<file path="src/rtl/serial_tx_framer.sv">
// Parallel-to-serial TX line framer: start bit, LSB-first payload, one stop bit,
// each bit held CLKS_PER_BIT clocks, with a valid/ready word handshake.
module serial_tx_framer #(
  parameter int DATA_WIDTH   = 8,
  parameter int CLKS_PER_BIT = 16
) (
  input  logic                  clk,
  input  logic                  rst,
  input  logic [DATA_WIDTH-1:0] tx_data,
  input  logic                  tx_valid,
  output logic                  tx_ready,
  output logic                  tx_serial,
  output logic                  tx_busy,
  output logic                  tx_done
);

  localparam int BW = $clog2(CLKS_PER_BIT);
  localparam int IW = (DATA_WIDTH > 1) ? $clog2(DATA_WIDTH) : 1;
  localparam logic [BW-1:0] BAUD_LAST = BW'(CLKS_PER_BIT - 1);
  localparam logic [IW-1:0] IDX_LAST  = IW'(DATA_WIDTH - 1);

  typedef enum logic [1:0] {IDLE, START, DATA, STOP} state_t;

  state_t                  state_q, state_d;
  logic [BW-1:0]           baud_q, baud_d;
  logic [IW-1:0]           idx_q, idx_d;
  logic [DATA_WIDTH-1:0]   shreg_q, shreg_d;
  logic                    serial_d, ready_d, busy_d, done_d;
  logic                    accept, baud_end, last_bit;

  assign accept   = tx_valid && tx_ready;
  assign baud_end = (baud_q == BAUD_LAST);
  assign last_bit = (idx_q == IDX_LAST);

  always_ff @(posedge clk or posedge rst) begin
    if (rst) state_q <= IDLE;
    else     state_q <= state_d;
  end

  always_comb begin
    state_d = state_q;
    case (state_q)
      IDLE:    if (accept)              state_d = START;
      START:   if (baud_end)            state_d = DATA;
      DATA:    if (baud_end && last_bit) state_d = STOP;
      STOP:    if (baud_end)            state_d = IDLE;
      default:                          state_d = IDLE;
    endcase
  end

  // Counters and shift register; the word is only captured in IDLE, so
  // tx_data changes during a frame never reach the line.
  always_comb begin
    shreg_d = shreg_q;
    baud_d  = baud_q;
    idx_d   = idx_q;
    if (state_q == IDLE) begin
      baud_d = '0;
      idx_d  = '0;
      if (accept) shreg_d = tx_data;
    end else begin
      baud_d = baud_end ? '0 : baud_q + 1'b1;
    end
    if (state_q == DATA && baud_end) begin
      shreg_d = shreg_q >> 1;
      idx_d   = idx_q + 1'b1;
    end
  end

  // Next values of the registered outputs, decoded from the next state.
  always_comb begin
    serial_d = 1'b1;
    ready_d  = 1'b0;
    busy_d   = 1'b1;
    done_d   = 1'b0;
    case (state_d)
      IDLE: begin
        ready_d = 1'b1;
        busy_d  = 1'b0;
        done_d  = (state_q == STOP);
      end
      START:   serial_d = 1'b0;
      DATA:    serial_d = shreg_d[0];
      STOP:    serial_d = 1'b1;
      default: serial_d = 1'b1;
    endcase
  end

  always_ff @(posedge clk or posedge rst) begin
    if (rst) begin
      baud_q    <= '0;
      idx_q     <= '0;
      shreg_q   <= '0;
      tx_serial <= 1'b1;
      tx_ready  <= 1'b1;
      tx_busy   <= 1'b0;
      tx_done   <= 1'b0;
    end else begin
      baud_q    <= baud_d;
      idx_q     <= idx_d;
      shreg_q   <= shreg_d;
      tx_serial <= serial_d;
      tx_ready  <= ready_d;
      tx_busy   <= busy_d;
      tx_done   <= done_d;
    end
  end

endmodule

</file>
<file path="config.mk">
export PLATFORM = ihp-sg13g2
export DESIGN_NAME = serial_tx_framer
export DESIGN_NICKNAME = d
export VERILOG_FILES = /design/src/rtl/serial_tx_framer.sv
export SDC_FILE = /design/constraint.sdc
export NUM_CORES = 1
export LEC_CHECK = 0
export BUFFER_PORTS_ARGS = -buffer_cell sg13g2_buf_4
export CAP_MARGIN = 40
export CORE_MARGIN = 30
export CORE_UTILIZATION = 33
export CTS_BUF_LIST = sg13g2_buf_2 sg13g2_buf_4 sg13g2_buf_8
export CTS_CLUSTER_DIAMETER = 30
export DETAILED_ROUTE_END_ITERATION = 7
export GPL_TIMING_DRIVEN = 0
export HOLD_SLACK_MARGIN = 0.1
export PLACE_DENSITY = 0.5
export SLEW_MARGIN = 20
export SYNTH_ARGS = -nofsm -noshare
export SYNTH_HDL_FRONTEND = slang
export SYNTH_SLANG_ARGS = --single-unit
</file>
<file path="constraint.sdc">
create_clock -name clk -period 3.4 [get_ports clk]
set_input_delay 0.68 -clock clk [delete_from_list [all_inputs] [get_ports clk]]
set_output_delay 0.68 -clock clk [all_outputs]
set_load 0.02 [all_outputs]
</file>
==> impl_metrics.json, run 1 <==
{
  "critPathKind": "flip-flop to flip-flop",
  "grt-ovfl-total": 0,
  "postCtsSetupBuffers": 0,
  "grt_max_degree": 9,
  "worstMarginPinSlew_ns": 0.2885,
  "drtPass1Iterations": 3,
  "outcome": "completed",
  "synth_top_area_cell": "dfrbpq_1",
  "hp-start": "shreg_q[4]",
  "cp_cell_sequence": "buf_8 -> buf_1 -> nor2_1 -> and2_1 -> mux2_1 -> mux2_2 -> o21ai_1",
  "ir_drop_mv": 1.000,
  "yosys.cell_types.count": 21,
  "dr_wl_metal3_um": 1343,
  "start_util_pct": 35.12,
  "area_growth_pct": 19.64,
  "drv_fanout": 0,
  "cts_hold_buf": 0,
  "hold_viol": 0,
  "min_path_cells": 2,
  "synth_top_cell_area_share_pct": 60.20,
  "dpl.hpwl_um": 2232,
  "cts_tree": "done",
  "endpoint_kind": "flip-flop",
  "multi_input_area_um2": 600.6,
  "critical-path-top-delay-family": "simple AND/OR/NAND/NOR gates",
  "nFillCells": 302,
  "final_common_cell": "dfrbpq_1",
  "clkLatencyLatePin_ns": 0.19,
  "cts-root-buf": "buf_4",
  "timing.rr.end": "tx_serial",
  "crit_slowest_cell": "nor2_1",
  "ctsResizeCount": 0,
  "die_height_um": 132.0,
  "grt_antenna_before_repair": 0,
  "finClkSkew_ns": 0.002834,
  "ys_top_cells_by_area": "dfrbpq_1 60%, nand2_1 7.6%, o21ai_1 5.3%",
  "hold_end": "shreg_q[4]",
  "total_leakage_power_nw": 187.7,
  "netlist_instances": 92,
  "reg2reg_from": "state_q[0]",
  "setup_viol_count_final": 0,
  "io_pins": 15,
  "path_buf_inv": 2,
  "dr.first_iter.drc_count": 34,
  "routed-wl-metal4_um": 31,
  "hp-class": "flip-flop to flip-flop",
  "n_antenna_cell": 0,
  "maxCapViolations": 0,
  "crit_start": "state_q[0]",
  "place_congestion": 0.4834,
  "grt_pass1_wl_um": 4428,
  "cts_buffers": 5,
  "cp-start-kind": "flip-flop",
  "r2r_cells": 7,
  "syn-num-nets": 103,
  "via_per_inst": 5.525,
  "synth_area_um2": 1709,
  "routedWlPerCell_um": 24.07,
  "drc": 0,
  "clk_path_buf_depth": 2,
  "period_share_pct": 40.60,
  "drive_gt1_share_pct": 20.00,
  "timing.final.crit_period_ns": 1.380,
  "fin_setup_tns_ns": 0,
  "nWellTaps": 0,
  "fp.coreArea_um2": 4866,
  "power.total_mw": 0.4428,
  "vias": 663,
  "rrSetupSlack_ns": 2.02,
  "dieArea_um2": 17410,
  "grt_util_all_layers_pct": 2.415,
  "register_area_um2": 1029,
  "clock-sinks": 21,
  "rows": 18,
  "slew_viol_final": 0,
  "required_ns": 3.46,
  "drt-total-wl_um": 2888,
  "final_cell_mix": "21 x dfrbpq_1, 19 x buf_4, 18 x nand2_1",
  "max_stage_delay_ns": 0.27,
  "h-tree-depth": 2,
  "crit_fanout": 8,
  "nets": 130,
  "grt_pass1_vias": 707,
  "pwr_density_cell_nw_per_um2": 216.5,
  "synth_warnings": 1,
  "final_util_pct": 42.02,
  "ys_seq_area_share_pct": 60.20,
  "die_w_um": 132.0,
  "syn_area_per_cell_um2": 18.58,
  "yosys_register_bits": 21,
  "rsz0062_at_grt": "false",
  "fmax_ghz": 0.7245,
  "crit_arrival_ns": 1.44,
  "slew_headroom_pct": 88.50,
  "clk_pin_slew_ns": 0.04,
  "ant_nets": 0,
  "io_buffers": 14,
  "wl_metal2_um": 1513
}
==> metal layers <==
metal   global-route usage [%]  share of wire [%]  up-vias
Metal4                       0                1.1        0
Metal3                   4.270                 47        4
Metal2                   5.509                 52      276
Metal5                       0                  0        -
Metal1                       -                  -      383
==> cell type report <==
type | instances | area share (%)
repair buffers | 20 | 12.07
multi-input cells | 63 | 29.37
inverters | 6 | 1.597
flip-flops and latches | 21 | 50.31
clock buffers | 5 | 3.549
clock inverters | 3 | 0.7986
plain buffers | 2 | 2.307
==> logic make-up (layout without fill, tap and decap cells) <==
kind of cell,after synthesis,in the layout,share of synthesized area (%)
buf+inv,8,36,4.672
xor+xnor,4,4,3.398
simple gates,39,39,19.22
mux,2,2,2.230
flops,21,21,60.20
compound gates,18,18,10.28
==> metrics by stage <==
step                std cells  worst slack [ns]  hold WS (ns)  area, um2
finish                    120             2.020        0.2876       2045
global route              120             1.918        0.3034       2045
CTS                       120             2.026        0.2904       2045
detailed placement        112             1.862        0.2791       1956
global placement          106             1.860        0.2768       1912
floorplan                  92             1.997        0.2656       1709
==> worst max path at each step <==
stage | depth (start not counted) | to
after global placement | 6 | tx_serial
after global routing | 8 | tx_busy
after CTS | 7 | tx_serial
final | 7 | tx_serial
after floorplan | 5 | tx_serial
after detailed placement | 7 | shreg_q[5]
==> registers in the layout (all words and copies together), names as in the netlist <==
register / cells
idx_q: 3
shreg_q: 8
tx_serial: 1
baud_q: 4
tx_ready: 1
tx_busy: 1
tx_done: 1
state_q: 2
==> tightest hold or removal path, stage by stage (launching register included) <==
cell	delay (ns)
dfrbpq_1	0.18
nand2_1	0.03
nand2_1	0.04
==> Yosys cell counts, drive strengths merged <==
cell type   n
xnor2       2
or2         1
buf         2
and2        2
nor2b       1
inv         6
nor3        1
mux2        2
nand3b      1
xor2        2
nand3       3
nor2        9
a21oi       1
nand4       1
and3        1
and4        1
dfrbpq     21
o21ai      10
a22oi       7
nand2      18
==> where the power goes <==
| group | total [mW] | internal (mW) | switching, mW |
|---|---|---|---|
| registers | 0.322 | 0.322 | 0 |
| logic | 0.0106 | 0.00629 | 0.00426 |
| clock network | 0.110 | 0.0567 | 0.0535 |
| total | 0.443 | 0.385 | 0.0577 |
Note: power is estimated with default switching activity, not from simulation.
==> run 2, diff against run 1 <==
Clock period 3.4 ns to 1.39 ns, I/O delays scaled along.
==> impl_metrics.json, run 2 (synthesized netlist as in run 1, its figures left out) <==
{
  "crit_fanout": 8,
  "h-tree-depth": 2,
  "hp-start": "tx_data[7]",
  "endpoint_kind": "flip-flop",
  "final_common_cell": "dfrbpq_1",
  "multi_input_area_um2": 604.2,
  "slew_viol_final": 0,
  "via_per_inst": 5.533,
  "cp_cell_sequence": "buf_8 -> buf_1 -> nor2_2 -> and2_1 -> mux2_1 -> mux2_2 -> o21ai_1",
  "top_regs": "shreg_q: 8 flops, baud_q: 4 flops, idx_q: 3 flops",
  "grt_util_all_layers_pct": 2.415,
  "drt-total-wl_um": 2876,
  "outcome": "completed",
  "path_buf_inv": 2,
  "final_util_pct": 42.10,
  "ant_nets": 0,
  "register_area_um2": 1029,
  "power.share.clock_pct": 24.9,
  "finClkSkew_ns": 0.002829,
  "clkLatencyLatePin_ns": 0.19,
  "grt_pass1_wl_um": 4428,
  "max_stage_delay_ns": 0.19,
  "dr.first_iter.drc_count": 27,
  "cts_hold_buf": 0,
  "routedWlPerCell_um": 23.97,
  "largest_reg_flops": 8,
  "power.total_mw": 1.083,
  "grt_antenna_before_repair": 0,
  "worstMarginPinSlew_ns": 0.2820,
  "maxCapViolations": 0,
  "reg2reg_from": "state_q[0]",
  "power_frac_seq_pct": 72.7,
  "area_growth_pct": 19.85,
  "critical-path-top-delay-family": "simple AND/OR/NAND/NOR gates",
  "swShare_pct": 13.06,
  "final_cell_mix": "21 x dfrbpq_1, 19 x buf_4, 18 x nand2_1",
  "nWellTaps": 0,
  "total_leakage_power_nw": 187.4,
  "rrSetupSlack_ns": 0.13,
  "fp.coreArea_um2": 4866,
  "internal_power_mw": 0.9415,
  "cp-start-kind": "flip-flop",
  "clock-sinks": 21,
  "drc": 0,
  "slew_headroom_pct": 88.75,
  "die_w_um": 132.0,
  "fin_setup_tns_ns": 0,
  "nets": 130,
  "period_share_pct": 90.64,
  "dpl.hpwl_um": 2232,
  "nFillCells": 302,
  "setup_viol_count_final": 0,
  "layout_setup_ws_ns": 0.1302,
  "grt_pass1_vias": 707,
  "io_pins": 15,
  "hp-class": "input port to flip-flop",
  "rsz0062_at_grt": "false",
  "largest-register": "shreg_q",
  "pwr_density_cell_nw_per_um2": 528.8,
  "cts_buffers": 5,
  "hold_end": "shreg_q[7]",
  "required_ns": 1.45,
  "cts-root-buf": "buf_4",
  "n_antenna_cell": 0,
  "clk_pin_slew_ns": 0.04,
  "rows": 18,
  "crit_arrival_ns": 1.32,
  "drive_gt1_share_pct": 20.83,
  "postCtsSetupBuffers": 0,
  "fmax_ghz": 0.7938,
  "ctsResizeCount": 0,
  "dieArea_um2": 17410,
  "place_ws_ns": 0.03229,
  "drv_fanout": 0,
  "clk_path_buf_depth": 2,
  "place_congestion": 0.4834,
  "crit_slowest_cell": "dfrbpq_1",
  "design_area_um2": 2048,
  "r2r_cells": 7,
  "min_path_cells": 3,
  "vias": 664,
  "timing.final.crit_period_ns": 1.260,
  "timing.rr.end": "tx_serial",
  "io_buffers": 14,
  "critPathKind": "flip-flop to flip-flop",
  "cts_tree": "done",
  "placed_cell_area_um2": 1956,
  "grt_max_degree": 9,
  "grt-ovfl-total": 0,
  "power.switching_mw": 0.1415,
  "drtPass1Iterations": 2,
  "hold_viol": 0,
  "start_util_pct": 35.12,
  "combPwrFrac_pct": 2.4,
  "ir_drop_mv": 2.499,
  "die_height_um": 132.0
}
run 2: worst max-delay path by stage:
| stage | end | slack (ns) | start | depth (start not counted) |
|---|---|---|---|---|
| 6_report | tx_serial | 0.13 | state_q[0] | 7 |
| 5_1_grt | tx_busy | 0.04 | state_q[0] | 8 |
| 4_1_cts | tx_serial | 0.02 | state_q[0] | 7 |
| 3_5_place_dp | shreg_q[5] | 0.03 | state_q[0] | 8 |
| 3_3_place_gp | tx_serial | 0.18 | state_q[0] | 6 |
| 2_1_floorplan | tx_serial | 0.32 | state_q[0] | 6 |
run 2: tightest hold or removal path, stage by stage:
cell,delay (ns)
buf_4,0.06
nand2_1,0.03
o21ai_1,0.04
run 2: cell type report:
class,count,share of cell area (%)
Buffer,2,2.303
Clock buffer,5,3.543
Clock inverter,3,0.7972
Inverter,6,1.594
Multi-Input combinational cell,63,29.50
Sequential cell,21,50.22
Timing Repair Buffer,20,12.05
run 2: stage by stage:
step | hold WS (ns) | instances
2_1_floorplan | 0.2656 | 92
3_3_place_gp | 0.2768 | 106
3_5_place_dp | 0.2791 | 112
4_1_cts | 0.2448 | 120
5_1_grt | 0.2443 | 120
6_report | 0.2528 | 120
run 2: power by group through the flow:
stage | Sequential, mW | Clock, mW | Combinational [mW]
after floorplan | 0.796 | 0 | 0.00626
after global placement | 0.797 | 0 | 0.0237
after detailed placement | 0.796 | 0 | 0.0262
after CTS | 0.787 | 0.278 | 0.0266
after global routing | 0.786 | 0.299 | 0.0280
final | 0.787 | 0.270 | 0.0258
run 2: routing by layer:
layer / wire (um) / vias to the layer above / track usage [%]
Metal1: - / 382 / -
Metal2: 1493 / 278 / 5.509
Metal5: 0 / - / 0
Metal3: 1352 / 4 / 4.270
Metal4: 31 / 0 / 0
==> run 3, diff against run 2 <==
Settings changed: CORE_MARGIN 30 to 24.
==> impl_metrics.json, run 3 (synthesized netlist as in run 1, its figures left out) <==
{
  "outcome": "completed",
  "grt_util_all_layers_pct": 2.929,
  "place_congestion": 0.4879,
  "power.total_mw": 1.084,
  "largest-register": "shreg_q",
  "io_pins": 15,
  "pwr_density_cell_nw_per_um2": 529.4,
  "drt-total-wl_um": 2740,
  "timing.rr.end": "tx_serial",
  "rrSetupSlack_ns": 0.11,
  "cp_cell_sequence": "buf_8 -> buf_1 -> nor2_2 -> and2_1 -> mux2_1 -> mux2_2 -> o21ai_1",
  "worstMarginPinSlew_ns": 0.2445,
  "critPathKind": "flip-flop to flip-flop",
  "grt_max_degree": 9,
  "clk_pin_slew_ns": 0.04,
  "timing.final.crit_period_ns": 1.279,
  "final_cell_mix": "21 x dfrbpq_1, 19 x buf_4, 18 x nand2_1",
  "dr_wl_metal3_um": 1386,
  "nWellTaps": 0,
  "top_regs": "shreg_q: 8 flops, baud_q: 4 flops, idx_q: 3 flops",
  "fp.coreArea_um2": 4866,
  "grt_pass1_wl_um": 4327,
  "hp-class": "input port to flip-flop",
  "ir_drop_mv": 4.649,
  "nets": 130,
  "die_w_um": 120.0,
  "final_common_cell": "dfrbpq_1",
  "io_buffers": 14,
  "clock-sinks": 21,
  "dpl.hpwl_um": 2117,
  "area_growth_pct": 19.85,
  "clkLatencyLatePin_ns": 0.19,
  "largest_reg_flops": 8,
  "cp-endpoint": "tx_serial",
  "endpoint_kind": "flip-flop",
  "grt-ovfl-total": 0,
  "crit_arrival_ns": 1.34,
  "total_leakage_power_nw": 186.6,
  "rows": 18,
  "design_area_um2": 2048,
  "drive_gt1_share_pct": 20.83,
  "required_ns": 1.45,
  "placed_cell_area_um2": 1956,
  "setup_viol_count_final": 0,
  "routedWlPerCell_um": 22.83,
  "cp-start-kind": "flip-flop",
  "h-tree-depth": 2,
  "slew_viol_final": 0,
  "postCtsSetupBuffers": 0,
  "fin_setup_tns_ns": 0,
  "die_height_um": 120.0,
  "drtPass1Iterations": 3,
  "crit_fanout": 8,
  "crit_slowest_cell": "dfrbpq_1",
  "period_share_pct": 91.98,
  "start_util_pct": 35.12,
  "routed.top_layer": "Metal4",
  "slew_headroom_pct": 90.25,
  "ant_nets": 0,
  "finClkSkew_ns": 0.001909,
  "grt_antenna_before_repair": 0,
  "vias": 688,
  "routed-wl-metal4_um": 34,
  "clk_path_buf_depth": 2,
  "cts_tree": "done",
  "rsz0062_at_grt": "false",
  "drv_fanout": 0,
  "cts_buffers": 5,
  "drc": 0,
  "dr.first_iter.drc_count": 46,
  "dieArea_um2": 14390,
  "max_stage_delay_ns": 0.18,
  "cts-root-buf": "buf_4",
  "n_antenna_cell": 0,
  "via_per_inst": 5.733,
  "r2r_cells": 7,
  "hold_viol": 0,
  "reg2reg_from": "state_q[0]",
  "fmax_ghz": 0.7821,
  "crit_start": "state_q[0]",
  "grt_pass1_vias": 741,
  "wl_metal2_um": 1319,
  "maxCapViolations": 0
}
-- run 3: cell counts in the layout (fill, tap and decap cells not counted) --
Identical to the previous run, type by type.
-- run 3: through the flow --
step	setup WS [ns]	cells	util (%)	hold WS, ns
final	0.1114	120	42.10	0.2473
after detailed placement	0.01791	112	40.19	0.2824
after global placement	0.1827	106	39.30	0.2768
after global routing	0.02040	120	42.10	0.2442
after floorplan	0.3152	92	-	0.2656
after CTS	0.002186	120	42.02	0.2425
-- run 3: what timing repair did --
| item | in CTS | in global routing |
|---|---|---|
| hold buffers | 0 | 0 |
| resized for setup | 0 | 1 |
| hold endpoints to repair | 0 | 0 |
| setup endpoints to repair | 0 | 10 |
-- run 3: how the worst min path moves through the flow --
stage                          start         end  slack [ns]  depth (start not counted)
final                     tx_data[7]  shreg_q[7]        0.25                          3
after global routing      tx_data[7]  shreg_q[7]        0.24                          3
after CTS                 tx_data[7]  shreg_q[7]        0.24                          3
after detailed placement  shreg_q[3]  shreg_q[3]        0.28                          2
after global placement    shreg_q[3]  shreg_q[3]        0.28                          2
after floorplan           shreg_q[1]  shreg_q[1]        0.27                          2
-- run 3: cell type report --
type	count	area, um2
repair buffers	20	246.8
clock inverters	3	16.33
multi-input cells	63	604.2
flip-flops and latches	21	1029
fillers	305	2818
inverters	6	32.66
plain buffers	2	47.17
clock buffers	5	72.58
-- run 3: report_power, final --
part,switching [mW],internal (mW)
combinational,0.0108,0.0154
clock,0.132,0.139
sequential,0,0.787
-- run 3: per-layer routing --
metal   global-route usage [%]  up-vias
Metal4                       0        0
Metal2                   6.470      296
Metal1                       -      383
Metal5                       0        -
Metal3                   5.349        9
-- run 3: critical path, delay by kind of cell (launching register included) --
kind / cells / cell delay (ns)
AO/OA/AOI/OAI: 1 / 0.10
buffers and inverters: 2 / 0.22
flip-flops: 1 / 0.18
multiplexers: 2 / 0.30
AND/OR/NAND/NOR: 2 / 0.35
